--- src/rtl/seg_pkg.sv ---
// -----------------------------------------------------------------------------
// seg_pkg
//   Shared definitions for the 7-segment scan controller:
//   - state_t    : scan FSM states
//   - SEG_OFF    : all-segments-off pattern (active-low, dp included)
//   - SEG_DARK   : segments a..g off (dp excluded)
//   - SEG_TABLE  : hex -> segment bits [6:0] (g..a), active-low
//   - hex_to_seg : table lookup returning an 8-bit pattern with dp off
// -----------------------------------------------------------------------------
package seg_pkg;

  typedef enum logic [1:0] {
    IDLE   = 2'd0,
    ACTIVE = 2'd1,
    BLANK  = 2'd2
  } state_t;

  localparam logic [7:0] SEG_OFF  = 8'hFF;
  localparam logic [6:0] SEG_DARK = 7'h7F;

  // Index = hex value; bit 6 = g ... bit 0 = a; 0 = segment lit.
  localparam logic [6:0] SEG_TABLE [16] = '{
    7'h40, 7'h79, 7'h24, 7'h30,
    7'h19, 7'h12, 7'h02, 7'h78,
    7'h00, 7'h10, 7'h08, 7'h03,
    7'h46, 7'h21, 7'h06, 7'h0E
  };

  function automatic logic [7:0] hex_to_seg(input logic [3:0] hex);
    return {1'b1, SEG_TABLE[hex]};
  endfunction

endpackage

--- src/rtl/seg_scan_ctrl_decoder.sv ---
// -----------------------------------------------------------------------------
// SegmentDecoder
//   Combinational hex-to-7-segment decoder, active-low outputs.
//   Ports:
//     hex  in  4  hex nibble to display
//     seg  out 8  [7] = dp (always off here), [6:0] = g..a
// -----------------------------------------------------------------------------
module SegmentDecoder
  import seg_pkg::*;
(
  input  logic [3:0] hex,
  output logic [7:0] seg
);

  always_comb begin
    seg = hex_to_seg(hex);
  end

endmodule

--- src/rtl/seg_scan_ctrl.sv ---
// -----------------------------------------------------------------------------
// seg_scan_ctrl
//   Time-multiplexed scan controller for an N-digit common-anode 7-segment
//   display. One shared decoder is fed by the nibble of the digit currently
//   being scanned. A blanking gap between digits suppresses ghosting, and the
//   display data is double-buffered so new values appear only at a frame
//   boundary.
//   Ports:
//     clk        in   1            system clock, rising edge
//     rst_n      in   1            asynchronous active-low reset
//     enable     in   1            1 = scan, 0 = display dark
//     load       in   1            strobe: capture data_in/dp_in/blank_in
//     data_in    in   4*N_DIGITS   digit i = data_in[4i+3:4i], digit 0 rightmost
//     dp_in      in   N_DIGITS     decimal point per digit, 1 = lit
//     blank_in   in   N_DIGITS     1 = digit dark (anode still scanned)
//     AN         out  N_DIGITS     anode selects, active-low
//     SEGMENT    out  8            [7] = dp, [6:0] = g..a, active-low
//     frame_done out  1            1-cycle pulse when the digit index wraps
// -----------------------------------------------------------------------------
module seg_scan_ctrl
  import seg_pkg::*;
#(
  parameter int unsigned N_DIGITS     = 4,
  parameter int unsigned TICK_CYCLES  = 100000,
  parameter int unsigned BLANK_CYCLES = 1000
) (
  input  logic                    clk,
  input  logic                    rst_n,
  input  logic                    enable,
  input  logic                    load,
  input  logic [4*N_DIGITS-1:0]   data_in,
  input  logic [N_DIGITS-1:0]     dp_in,
  input  logic [N_DIGITS-1:0]     blank_in,
  output logic [N_DIGITS-1:0]     AN,
  output logic [7:0]              SEGMENT,
  output logic                    frame_done
);

  localparam int unsigned CNT_SPAN_T = (TICK_CYCLES  > 2) ? TICK_CYCLES  : 2;
  localparam int unsigned CNT_SPAN_B = (BLANK_CYCLES > 2) ? BLANK_CYCLES : 2;
  localparam int unsigned CNT_SPAN   = (CNT_SPAN_T > CNT_SPAN_B) ? CNT_SPAN_T : CNT_SPAN_B;
  localparam int unsigned CW         = $clog2(CNT_SPAN);
  localparam int unsigned IW         = $clog2(N_DIGITS);

  localparam logic [CW-1:0] TICK_LAST  = CW'(TICK_CYCLES - 1);
  // Only meaningful when BLANK_CYCLES > 0; the BLANK state is unreachable otherwise.
  localparam logic [CW-1:0] BLANK_LAST = CW'(BLANK_CYCLES - 1);
  localparam logic [IW-1:0] INDEX_LAST = IW'(N_DIGITS - 1);

  state_t               state;
  logic [IW-1:0]        index;
  logic [CW-1:0]        count;

  logic [4*N_DIGITS-1:0] disp_data;
  logic [N_DIGITS-1:0]   disp_dp;
  logic [N_DIGITS-1:0]   disp_blank;
  logic [4*N_DIGITS-1:0] pend_data;
  logic [N_DIGITS-1:0]   pend_dp;
  logic [N_DIGITS-1:0]   pend_blank;
  logic                  pend_valid;

  logic                  advance;
  logic                  wrap;
  logic                  commit;
  logic [IW-1:0]         next_index;

  logic [3:0]            nibble;
  logic                  dp_bit;
  logic                  blank_bit;
  logic [N_DIGITS-1:0]   digit_sel;
  logic                  lit;
  logic [6:0]            dec_seg;
  logic                  dec_dp_unused;

  // ---------------------------------------------------------------------------
  // Slot sequencing: advance fires on the last cycle of a digit's slot
  // (end of BLANK, or end of ACTIVE when there is no gap).
  // ---------------------------------------------------------------------------
  always_comb begin
    advance = 1'b0;
    commit  = 1'b0;
    wrap    = 1'b0;
    if (enable) begin
      unique case (state)
        IDLE:    commit  = pend_valid;
        ACTIVE:  advance = (count == TICK_LAST) && (BLANK_CYCLES == 0);
        BLANK:   advance = (count == BLANK_LAST);
        default: advance = 1'b0;
      endcase
    end
    wrap = advance && (index == INDEX_LAST);
    if (wrap) begin
      commit = pend_valid;
    end
  end

  assign next_index = (index == INDEX_LAST) ? '0 : index + IW'(1);

  // ---------------------------------------------------------------------------
  // Scan FSM, digit index and slot counter
  // ---------------------------------------------------------------------------
  always_ff @(posedge clk or negedge rst_n) begin
    if (!rst_n) begin
      state <= IDLE;
      index <= '0;
      count <= '0;
    end else if (!enable) begin
      state <= IDLE;
      index <= '0;
      count <= '0;
    end else begin
      unique case (state)
        IDLE: begin
          state <= ACTIVE;
          index <= '0;
          count <= '0;
        end
        ACTIVE: begin
          if (count == TICK_LAST) begin
            count <= '0;
            if (BLANK_CYCLES == 0) begin
              index <= next_index;
            end else begin
              state <= BLANK;
            end
          end else begin
            count <= count + CW'(1);
          end
        end
        BLANK: begin
          if (count == BLANK_LAST) begin
            count <= '0;
            state <= ACTIVE;
            index <= next_index;
          end else begin
            count <= count + CW'(1);
          end
        end
        default: begin
          state <= IDLE;
          index <= '0;
          count <= '0;
        end
      endcase
    end
  end

  // ---------------------------------------------------------------------------
  // Double buffer. A load coinciding with a commit lands in pending after the
  // old pending value has moved to the display, so pend_valid stays set.
  // ---------------------------------------------------------------------------
  always_ff @(posedge clk or negedge rst_n) begin
    if (!rst_n) begin
      disp_data  <= '0;
      disp_dp    <= '0;
      disp_blank <= '0;
      pend_data  <= '0;
      pend_dp    <= '0;
      pend_blank <= '0;
      pend_valid <= 1'b0;
    end else begin
      if (commit) begin
        disp_data  <= pend_data;
        disp_dp    <= pend_dp;
        disp_blank <= pend_blank;
      end
      if (load) begin
        pend_data  <= data_in;
        pend_dp    <= dp_in;
        pend_blank <= blank_in;
        pend_valid <= 1'b1;
      end else if (commit) begin
        pend_valid <= 1'b0;
      end
    end
  end

  // ---------------------------------------------------------------------------
  // Digit mux feeding the shared decoder
  // ---------------------------------------------------------------------------
  always_comb begin
    nibble    = '0;
    dp_bit    = 1'b0;
    blank_bit = 1'b0;
    for (int unsigned i = 0; i < N_DIGITS; i++) begin
      if (index == IW'(i)) begin
        nibble    = disp_data[4*i +: 4];
        dp_bit    = disp_dp[i];
        blank_bit = disp_blank[i];
      end
    end
  end

  SegmentDecoder u_decoder (
    .hex (nibble),
    .seg ({dec_dp_unused, dec_seg})
  );

  assign digit_sel = N_DIGITS'(1) << index;

  // Outputs trail the state by one cycle; enable is folded in so that the
  // display goes dark on the same edge the FSM drops to IDLE.
  assign lit = enable && (state == ACTIVE);

  always_ff @(posedge clk or negedge rst_n) begin
    if (!rst_n) begin
      AN         <= '1;
      SEGMENT    <= SEG_OFF;
      frame_done <= 1'b0;
    end else begin
      frame_done <= wrap;
      if (lit) begin
        AN      <= ~digit_sel;
        SEGMENT <= {~dp_bit, blank_bit ? SEG_DARK : dec_seg};
      end else begin
        AN      <= '1;
        SEGMENT <= SEG_OFF;
      end
    end
  end

endmodule

--- config.mk ---
export PLATFORM = asap7
export DESIGN_NAME = seg_scan_ctrl
export DESIGN_NICKNAME = d
export VERILOG_FILES = /design/src/rtl/seg_pkg.sv /design/src/rtl/seg_scan_ctrl_decoder.sv /design/src/rtl/seg_scan_ctrl.sv
export SDC_FILE = /design/constraint.sdc
export NUM_CORES = 1
export LEC_CHECK = 0
export BUFFER_PORTS_ARGS = -buffer_cell BUFx2_ASAP7_75t_R
export CAP_MARGIN = 20
export CORE_ASPECT_RATIO = 0.6
export CORE_UTILIZATION = 30
export CORNER = BC
export CTS_CLUSTER_SIZE = 8
export DETAILED_ROUTE_END_ITERATION = 6
export PLACE_DENSITY = 0.54
export SKIP_LAST_GASP = 1
export SLEW_MARGIN = 20
export SYNTH_ARGS = -nofsm -noshare
export SYNTH_HDL_FRONTEND = slang
export SYNTH_HIERARCHICAL = 1
export SYNTH_MINIMUM_KEEP_SIZE = 0
export SYNTH_SLANG_ARGS = --single-unit
--- constraint.sdc ---
# times in ps, capacitances in fF
create_clock -name clk -period 770 [get_ports clk]
set_clock_uncertainty 20 [all_clocks]
set_input_delay 38.5 -clock clk [delete_from_list [all_inputs] [get_ports clk]]
set_output_delay 38.5 -clock clk [all_outputs]
set_load 2 [all_outputs]
==> summary.md, run 1 <==
| Metric | Value |
|---|---|
| Die width | `20.26 microns` |
| Path type of the worst min-delay path | `in2reg` |
| Starting DRC count in detailed routing | `122` |
| Netlist Area Pre-Place | `60.04 sq um` |
| Quantity of hold-fixing buffers added after cts | `55` |
| # port buffers | `40` |
| Number of max-cap violations | `0` |
| Power per Cell Area | `5198 nW/um^2` |
| Maximum operating frequency | `2.782 GHz` |
| Critical-path cell list | `OR4x1 -> OR5x1 -> NAND2x2 -> AOI21x1` |
| Reg-to-reg critical path startpoint | `index[0]$_DFFE_PN0P_` |
| Max-Slew Margin vs Limit | `approximately 51%` |
| Final #Nets | `599` |
| Total chip power | `0.3813 mW` |
| Count of cells resized by post-cts repair | `0` |
| Drt pass-1 iters | `4` |
| Number of stages on the worst hold path | `4` |
| Synthesis Warnings | `33` |
| Drt wl/cell | `1.698 microns` |
| Final core utilization | `37.33%` |
| Number of clock buffers inserted by TritonCTS | `9` |
| Cell Rows | `40` |
| Overall track demand over capacity in global routing | `5.399%` |
| Vias after detailed routing | `~4100` |
| Post-layout minimum cycle time | `359.4 ps` |
| Worst path slowest cell | `DFFASRHQNx1_ASAP7_75t_R` |
| Result of the run | `finished, final reports clean` |
| Endpoint of the worst hold path | `pend_dp[3]$_DFFE_PN0P_` |
| Post-route DRC violation count | `0` |
| DP Wirelength | `around 760 microns` |
| Wire length after detailed routing | `1.114 mm` |
| Leftover overflow at the end of global routing | `0` |
| Number of cells produced by synthesis | `around 400` |
| Routability-driven placement congestion ratio | `about 0.54` |
| Startpoint type of the worst setup path | `register` |
| Slew at the pin closest to its max-slew limit | `between 150 and 200 ps` |
| Worst endpoint required time | `792 ps` |
| Effective utilization at floorplan | `between 30% and 40%` |
| Area added between synthesis and finish | `22.20%` |
| Area enclosed by the die boundary | `262.6 sq um` |
| Area of all placed cells without fillers | `~73 sq um` |
| Antenna Diode Count | `0` |
| Final Hold Vio Count | `0` |
| Count of cells along the worst register-to-register path | `4` |
| Critical setup path kind | `reg2reg` |
| Multi-input combinational cell area | `around 25 sq um` |
| Maximum level of the CTS H-tree | `3` |
| Slowest stage delay, CP | `~96 ps` |
| Worst-skew pair later-pin latency | `51 ps` |
| Internal reg-to-reg setup slack | `roughly 410 ps` |
| Worst flop-to-flop path endpoint | `disp_blank[3]$_DFFE_PN0P_` |
| FILL cells | `945` |
| Sink count of the clock tree | `83` |
| Maximum number of pins on one net before global-route repair | `55` |
| Start point of the worst min-delay path | `dp_in[3]` |
| Final ANT Viol Nets | `0` |
| Largest fanout of any net on the critical path | `25` |
| Setup violations, final | `0` |
| Synthesized area divided by synthesized cell count | `0.1516 sq um` |
| Die outline height | `between 10 and 15 microns` |
| Final critical-path share of the clock period | `46.67%` |
| CTS Root Cell | `BUFx4_ASAP7_75t_R` |
| Global-route wire length before repair | `approximately 1.8 mm` |
| Final worst-path setup slack | `410.6 ps` |
| Via-to-Cell Ratio | `6.224` |
| Post-Place Setup Slack | `421.5 ps` |
| Setup repair after global routing missed its margin | `no` |
| Placed Instance Area | `67.01 sq um` |
| Number of global-route vias before repair | `between 3000 and 4000` |
| # IOs | `41` |
| TritonCTS clock tree | `done` |
| Ratio of cells with drive above 1 in the final layout | `between 30% and 40%` |
| Setup Fix Bufs, Post-CTS | `0` |
| Worst Setup End Kind | `register` |
| Count of pins over their slew limit | `0` |
| Max Buffers Root-to-Sink | `2` |
| Leakage power total | `34.24 nW` |
| Final TNS setup | `0 ps` |
| Area of the core | `196.5 sq um` |
| Max VDD drop | `0.001377 V` |
| Critical path data arrival time | `approximately 380 ps` |
| FF+latch area | `31.46 sq um` |
| Clock transition at the register clock pins on the worst setup and hold paths after CTS | `just over 20 ps` |
## routing by layer
| metal | vias to the layer above | GRT usage, % | wire length, microns |
|---|---|---|---|
| M1 | 1592 | - | - |
| M2 | 2291 | 15.08 | 561 |
| M3 | 176 | 8.380 | 448 |
| M4 | 24 | 2.271 | 82 |
| M5 | 0 | 1.060 | 23 |
| M6 | 0 | 0 | 0 |
| M7 | - | 0 | 0 |
## registers in the layout (all words and copies together), names as in the netlist, 4 cells and up
| signal | cells |
|---|---|
| pend_data | 16 |
| disp_dp | 4 |
| disp_data | 16 |
| count | 17 |
| AN | 4 |
| pend_blank | 4 |
| SEGMENT | 8 |
| disp_blank | 4 |
| pend_dp | 4 |
## per-stage QoR
step | hold WS (ps) | instances
final | 1.328 | 656
after global routing | 0.08933 | 656
after CTS | 0.05346 | 647
after detailed placement | 20.45 | 576
after global placement | 20.64 | 576
after floorplan | -7.292 | 477
## final cells by class
class                           instances  share of cell area, %
Clock buffer                           10                  1.570
Tap cell                               80                  3.180
Timing Repair Buffer                  105                  10.45
Multi-Input combinational cell        248                  33.66
Sequential cell                        83                  42.89
Tie cell                               83                  4.948
Inverter                               41                  2.564
Clock inverter                          6                 0.7353
## report_power, final
part / leakage [nW] / switching [mW] / internal (mW)
clock: 1.32 / 0.0623 / 0.0421
sequential: 9.62 / 0.0156 / 0.155
combinational: 23.3 / 0.0539 / 0.0523
total: 34.2 / 0.132 / 0.250
## cell usage in the layout (no fill, tap or decap), drive strengths merged, types with 10 or more instances in the layout
cell type  instances
OR3               14
OR2               17
NOR2              29
AND3              45
NAND2             24
BUF              115
OAI21             10
AOI21             24
INV               47
AO21              35
AND2              10
TIEHI             83
DFFASRHQN         83
## worst max-delay path by stage
stage | slack [ps] | depth (start not counted) | to | startpoint
floorplan | 519 | 9 | SEGMENT[6]$_DFF_PN1_ | index[0]$_DFFE_PN0P_
global placement | 426 | 4 | disp_data[8]$_DFFE_PN0P_ | index[0]$_DFFE_PN0P_
detailed placement | 422 | 4 | disp_data[8]$_DFFE_PN0P_ | index[0]$_DFFE_PN0P_
CTS | 418 | 4 | disp_data[8]$_DFFE_PN0P_ | index[0]$_DFFE_PN0P_
global route | 399 | 4 | disp_blank[2]$_DFFE_PN0P_ | index[0]$_DFFE_PN0P_
finish | 411 | 4 | disp_blank[3]$_DFFE_PN0P_ | index[0]$_DFFE_PN0P_
## critical path: cells and delay by family (launching register included)
family           cells  cell delay, ps
AND/OR/NAND/NOR      3             201
AO/OA/AOI/OAI        1              14
flip-flops           1              96
Power figures use the tool's default switching activity.
==> run 2: changes to the inputs <==
==> constraint.sdc (replaced) <==
# times in ps, capacitances in fF
create_clock -name clk -period 370 [get_ports clk]
set_clock_uncertainty 20 [all_clocks]
set_input_delay 18.5 -clock clk [delete_from_list [all_inputs] [get_ports clk]]
set_output_delay 18.5 -clock clk [all_outputs]
set_load 2 [all_outputs]
==> summary.md, run 2 (synthesized netlist as in run 1, its figures left out) <==
| Metric | Value |
|---|---|
| Slew at the pin closest to its max-slew limit | `110.2 ps (-46.03 ps)` |
| Setup violations, final | `0 (unchanged)` |
| Antenna Diode Count | `0 (unchanged)` |
| Starting DRC count in detailed routing | `74 (-39%)` |
| Setup repair after global routing missed its margin | `no` |
| Final ANT Viol Nets | `0 (unchanged)` |
| Number of max-cap violations | `0 (unchanged)` |
| Routability-driven placement congestion ratio | `0.5437 (+1.4%)` |
| FILL cells | `942 (-0.32%)` |
| Critical path startpoint | `index[0]$_DFFE_PN0P_` |
| Die outline height | `12.96 microns (unchanged)` |
| Drt pass-1 iters | `4 (unchanged)` |
| Flip-flop count of the largest register, all copies and words added | `17 (unchanged)` |
| Overall track demand over capacity in global routing | `5.644% (+0.25 points)` |
| Max-Slew Margin vs Limit | `65.57% (+14 points)` |
| Most numerous cell on the critical path | `AO21x1_ASAP7_75t_R` |
| Ratio of cells with drive above 1 in the final layout | `36.29% (+6.1 points)` |
| Setup Fix Bufs, Post-CTS | `0 (unchanged)` |
| Critical-path cell list | `INVx1 -> OAI21x1 -> AO21x1 -> INVx1 -> AND3x1 -> AO21x1 -> AO21x1 -> OR2x2` |
| Critical path data arrival time | `320 ps (-62 ps)` |
| Effective utilization at floorplan | `30.55% (unchanged)` |
| Power per Cell Area | `10440 nW/um^2 (+100%)` |
| Reg-to-reg critical path startpoint | `index[0]$_DFFE_PN0P_` |
| Cell Rows | `40 (unchanged)` |
| Leftover overflow at the end of global routing | `0 (unchanged)` |
| Path type of the worst min-delay path | `in2reg` |
| Multi-input combinational cell area | `24.70 sq um (unchanged)` |
| Most used cells in the layout excluding fill and tap cells | `BUFx2_ASAP7_75t_R, DFFASRHQNx1_ASAP7_75t_R, TIEHIx1_ASAP7_75t_R` |
| Register with the most flip-flops | `count` |
| Number of clock buffers inserted by TritonCTS | `9 (unchanged)` |
| Start point of the worst min-delay path | `enable` |
| Largest fanout of any net on the critical path | `17 (-32%)` |
| Area enclosed by the die boundary | `262.6 sq um (unchanged)` |
| Worst-skew pair later-pin latency | `50 ps (about the same)` |
| Vias after detailed routing | `4267 (+4.5%)` |
| Critical setup path kind | `reg2reg` |
| Slowest stage delay, CP | `83 ps (-13 ps)` |
| Via-to-Cell Ratio | `6.001 (-3.6%)` |
| Number of global-route vias before repair | `3919 (+7.9%)` |
| Maximum level of the CTS H-tree | `3 (unchanged)` |
| Leakage power total | `37.14 nW (+8.5%)` |
| TritonCTS clock tree | `done` |
| Startpoint type of the worst setup path | `register` |
| Max Buffers Root-to-Sink | `2 (unchanged)` |
| Leading registers by flop count | `count x17, disp_data x16, pend_data x16` |
| Most frequent standard cell in the layout excluding fill and tap cells | `BUFx2_ASAP7_75t_R` |
| Post-route DRC violation count | `0 (unchanged)` |
| # IOs | `41 (unchanged)` |
| Count of pins over their slew limit | `0 (unchanged)` |
| Final TNS setup | `0 ps (unchanged)` |
| # port buffers | `40 (unchanged)` |
| Count of cells resized by post-cts repair | `0 (unchanged)` |
| Drt wl/cell | `1.639 microns (-3.5%)` |
| Number of cells in the design after placement | `581 (+0.87%)` |
| Non-filler cells, final | `711 (+8.4%)` |
| Final Hold Vio Count | `0 (unchanged)` |
| Area of the core | `196.5 sq um (unchanged)` |
| Die width | `20.26 microns (unchanged)` |
| Global-route wire length before repair | `1.934 mm (+5.5%)` |
| Worst endpoint required time | `387 ps (-405 ps)` |
| Final critical-path share of the clock period | `81.71% (+35 points)` |
| Maximum number of pins on one net before global-route repair | `61 (+11%)` |
| Max VDD drop | `0.002827 V (+110%)` |
| Maximum operating frequency | `3.308 GHz (+19%)` |
| Worst path slowest cell | `DFFASRHQNx1_ASAP7_75t_R` |
| DP Wirelength | `788.9 microns (+4.2%)` |
| Worst Setup End Kind | `register` |
| CTS Root Cell | `BUFx4_ASAP7_75t_R` |
| Total chip power | `0.8164 mW (+110%)` |
| Final #Nets | `654 (+9.2%)` |
| Area added between synthesis and finish | `30.23%` |
| Wire length after detailed routing | `1.165 mm (+4.6%)` |
| Result of the run | `finished, final reports clean` |
| Sink count of the clock tree | `83 (unchanged)` |
| Post-layout minimum cycle time | `302.3 ps (-57.05 ps)` |
| Quantity of hold-fixing buffers added after cts | `113 (+110%)` |
| Clock transition at the register clock pins on the worst setup and hold paths after CTS | `23 ps (+2 ps)` |
| FF+latch area | `31.46 sq um (unchanged)` |
## run 2: per-stage QoR
step / area, sq um / hold slack, ps / worst slack, ps / utilization, %
after floorplan: 63.58 / -27.29 / 119.4 / -
after global placement: 67.51 / 12.41 / 80.26 / 34.35
after detailed placement: 67.51 / 12.56 / 71.00 / 34.35
after CTS: 78.12 / 0.6035 / 67.05 / 39.75
after global routing: 78.19 / 1.900 / 55.93 / 39.78
final: 78.19 / 2.652 / 67.66 / 39.78
## run 2: per-layer routing
| layer | wire length, microns | vias to the layer above | track usage (%) |
|---|---|---|---|
| M7 | 0 | - | 0 |
| M6 | 0 | 0 | 0 |
| M5 | 16 | 0 | 0.9640 |
| M4 | 75 | 24 | 1.929 |
| M3 | 501 | 161 | 9.693 |
| M2 | 572 | 2380 | 15.21 |
| M1 | - | 1702 | - |
## run 2: path summary, 6_finish.rpt
kind / to / slack, ps / cells past startpoint
setup / recovery: SEGMENT[6]$_DFF_PN1_ / 68 / 8
hold / removal: state[0]$_DFFE_PN0P_ / 3 / 6
setup reg to reg: SEGMENT[6]$_DFF_PN1_ / 68 / 8
hold reg to reg: disp_data[1]$_DFFE_PN0P_ / 19 / 1
max in group asynchronous: SEGMENT[0]$_DFF_PN1_ / 256 / 6
min in group asynchronous: count[0]$_DFF_PN0_ / 4 / 6
## run 2: layout make-up
class,instances,share of cell area (%)
repair buffers,160,15.10
inverters,41,2.405
clock buffers,9,1.175
multi-input cells,248,31.59
tie cells,83,4.643
well taps,80,2.983
clock inverters,7,1.865
flip-flops and latches,83,40.24
## run 2: worst max-delay path, delay by kind of cell (launching register included)
family	cells	cell delay, ps
DFF	1	83
AOI/OAI and AO/OA	4	76
buffers and inverters	2	69
and+or+nand+nor	2	40
## run 2: report_power, final
group	switching, mW	total (mW)	internal (mW)
clock	0.146	0.224	0.0778
combinational	0.115	0.237	0.121
sequential	0.0328	0.355	0.323
total	0.295	0.816	0.522
==> run 3: changes to the inputs <==
==> constraint.sdc (replaced) <==
# times in ps, capacitances in fF
create_clock -name clk -period 320 [get_ports clk]
set_clock_uncertainty 20 [all_clocks]
set_input_delay 16 -clock clk [delete_from_list [all_inputs] [get_ports clk]]
set_output_delay 16 -clock clk [all_outputs]
set_load 2 [all_outputs]
==> summary.md, run 3 (synthesized netlist as in run 1, its figures left out) <==
| Metric | Value |
|---|---|
| Count of cells along the worst register-to-register path | `9 (+1)` |
| Via-to-Cell Ratio | `6.125 (+2.1%)` |
| Routability-driven placement congestion ratio | `0.5329 (-2.0%)` |
| FF+latch area | `31.46 sq um (unchanged)` |
| Post-layout minimum cycle time | `279.0 ps (-23.33 ps)` |
| Sink count of the clock tree | `83 (unchanged)` |
| DP Wirelength | `787.9 microns (-0.13%)` |
| Register with the most flip-flops | `count` |
| Leakage power total | `37.39 nW (+0.65%)` |
| Final TNS setup | `0 ps (unchanged)` |
| Maximum level of the CTS H-tree | `3 (unchanged)` |
| Vias after detailed routing | `4367 (+2.3%)` |
| Final core utilization | `39.70% (-0.082 points)` |
| Area added between synthesis and finish | `29.97%` |
| Final Hold Vio Count | `0 (unchanged)` |
| Post-route DRC violation count | `0 (unchanged)` |
| Setup repair after global routing missed its margin | `no` |
| Critical path data arrival time | `295 ps (-25 ps)` |
| Drt wl/cell | `1.701 microns (+3.8%)` |
| FILL cells | `986 (+4.7%)` |
| Die outline height | `12.96 microns (unchanged)` |
| Maximum operating frequency | `3.584 GHz (+8.4%)` |
| Non-filler cells, final | `713 (+0.28%)` |
| Total chip power | `0.9578 mW (+17%)` |
| Most frequent standard cell in the layout excluding fill and tap cells | `BUFx2_ASAP7_75t_R` |
| Die width | `20.26 microns (unchanged)` |
| Count of pins over their slew limit | `0 (unchanged)` |
| Global-route wire length before repair | `2.010 mm (+3.9%)` |
| Path type of the worst min-delay path | `in2reg` |
| Max-Slew Margin vs Limit | `64.73% (-0.84 points)` |
| Slew at the pin closest to its max-slew limit | `112.9 ps (+2.681 ps)` |
| Leftover overflow at the end of global routing | `0 (unchanged)` |
| Starting DRC count in detailed routing | `116 (+57%)` |
| Worst endpoint required time | `336 ps (-51 ps)` |
| Result of the run | `finished, final reports clean` |
| Final ANT Viol Nets | `0 (unchanged)` |
| Max Buffers Root-to-Sink | `2 (unchanged)` |
| Wire length after detailed routing | `1.213 mm (+4.1%)` |
| Worst Setup End Kind | `register` |
| Clock transition at the register clock pins on the worst setup and hold paths after CTS | `23 ps (about the same)` |
| Drt pass-1 iters | `3 (-1)` |
| Ratio of cells with drive above 1 in the final layout | `36.49% (+0.20 points)` |
| Post-Place Setup Slack | `43.70 ps (-27.30 ps)` |
| Worst-skew pair later-pin latency | `50 ps (about the same)` |
| Flip-flop count of the largest register, all copies and words added | `17 (unchanged)` |
| Maximum number of pins on one net before global-route repair | `46 (-25%)` |
| Largest fanout of any net on the critical path | `19 (+2)` |
| Area enclosed by the die boundary | `262.6 sq um (unchanged)` |
| Hold slack | `2.307 ps (-0.3451 ps)` |
| # port buffers | `40 (unchanged)` |
| Multi-input combinational cell area | `24.70 sq um (unchanged)` |
| Max VDD drop | `0.003276 V (+16%)` |
| # IOs | `41 (unchanged)` |
| M3 routed wirelength | `533 microns (+6.4%)` |
| Cell Rows | `40 (unchanged)` |
| Overall track demand over capacity in global routing | `5.901% (+0.26 points)` |
| TritonCTS clock tree | `done` |
| Final critical-path share of the clock period | `87.19% (+5.5 points)` |
| Final #Nets | `656 (+0.31%)` |
| Placed Instance Area | `67.51 sq um (unchanged)` |
| Antenna Diode Count | `0 (unchanged)` |
| Area of the core | `196.5 sq um (unchanged)` |
| Effective utilization at floorplan | `30.55% (unchanged)` |
| Number of max-cap violations | `0 (unchanged)` |
| Setup violations, final | `0 (unchanged)` |
| Number of stages on the worst hold path | `6 (unchanged)` |
| Final worst-path setup slack | `40.99 ps (-26.67 ps)` |
| Number of cells in the design after placement | `581 (unchanged)` |
| Startpoint type of the worst setup path | `register` |
| Number of global-route vias before repair | `4129 (+5.4%)` |
| Routed length on M4 | `79 microns (+5.3%)` |
| Count of cells resized by post-cts repair | `0 (unchanged)` |
| Number of clock buffers inserted by TritonCTS | `9 (unchanged)` |
| Length of routed wiring on M2 | `588 microns (+2.8%)` |
| Power per Cell Area | `12270 nW/um^2 (+18%)` |
| CTS Root Cell | `BUFx4_ASAP7_75t_R` |
| Critical setup path kind | `reg2reg` |
| Most used cells in the layout excluding fill and tap cells | `BUFx2_ASAP7_75t_R, DFFASRHQNx1_ASAP7_75t_R, TIEHIx1_ASAP7_75t_R` |
| Area of all placed cells without fillers | `78.03 sq um (-0.21%)` |
| Leading registers by flop count | `count x17, disp_data x16, pend_data x16` |
[run 3: cell types whose count changed in the layout (fill, tap and decap cells not counted)]
cell / change
CKINVDCx5p33_ASAP7_75t_R: +1
INVx5_ASAP7_75t_R: -2
BUFx2_ASAP7_75t_R: +2
INVx3_ASAP7_75t_R: +1
CKINVDCx6p67_ASAP7_75t_R: -3
INVx4_ASAP7_75t_R: +1
BUFx12_ASAP7_75t_R: +2
[run 3: cell type report]
class                           count  share of cell area (%)
Tie cell                           83                   4.652
Clock inverter                      5                  0.8782
Sequential cell                    83                   40.32
Multi-Input combinational cell    248                   31.65
Tap cell                           80                   2.990
Clock buffer                       11                   1.775
Timing Repair Buffer              162                   15.32
Inverter                           41                   2.410
[run 3: critical path, stage by stage, from the launching register on]
cell,delay (ps)
DFFASRHQNx1_ASAP7_75t_R,55
BUFx3_ASAP7_75t_R,32
NAND2x1_ASAP7_75t_R,8
OA211x2_ASAP7_75t_R,27
AO21x1_ASAP7_75t_R,35
INVx1_ASAP7_75t_R,20
AND3x1_ASAP7_75t_R,26
AO21x1_ASAP7_75t_R,14
AO21x1_ASAP7_75t_R,14
OR2x2_ASAP7_75t_R,14
[run 3: final timing paths]
check	end	start	slack, ps
max in group asynchronous	SEGMENT[0]$_DFF_PN1_	rst_n	229
min reg2reg	disp_data[5]$_DFFE_PN0P_	pend_data[5]$_DFFE_PN0P_	20
min	pend_data[12]$_DFFE_PN0P_	data_in[12]	2
max	SEGMENT[6]$_DFF_PN1_	index[0]$_DFFE_PN0P_	41
max reg2reg	SEGMENT[6]$_DFF_PN1_	index[0]$_DFFE_PN0P_	41
min in group asynchronous	pend_dp[2]$_DFFE_PN0P_	rst_n	8
[run 3: per-layer routing]
metal	global-route usage (%)	share of wire, %	vias to the layer above
M1	-	-	1706
M2	15.60	48	2460
M3	10.62	44	177
M4	2.033	6.5	24
M5	0.6909	0.99	0
M6	0	0	0
M7	0	0	-
[run 3: timing repair]
action,CTS,global route
endpoints found under the hold margin,65,0
setup buffers,0,0
hold buffers,116,0
[run 3: where the power goes]
group | switching, mW | internal (mW) | total [mW]
registers | 0.0388 | 0.373 | 0.412
clock network | 0.149 | 0.121 | 0.270
logic | 0.135 | 0.141 | 0.276
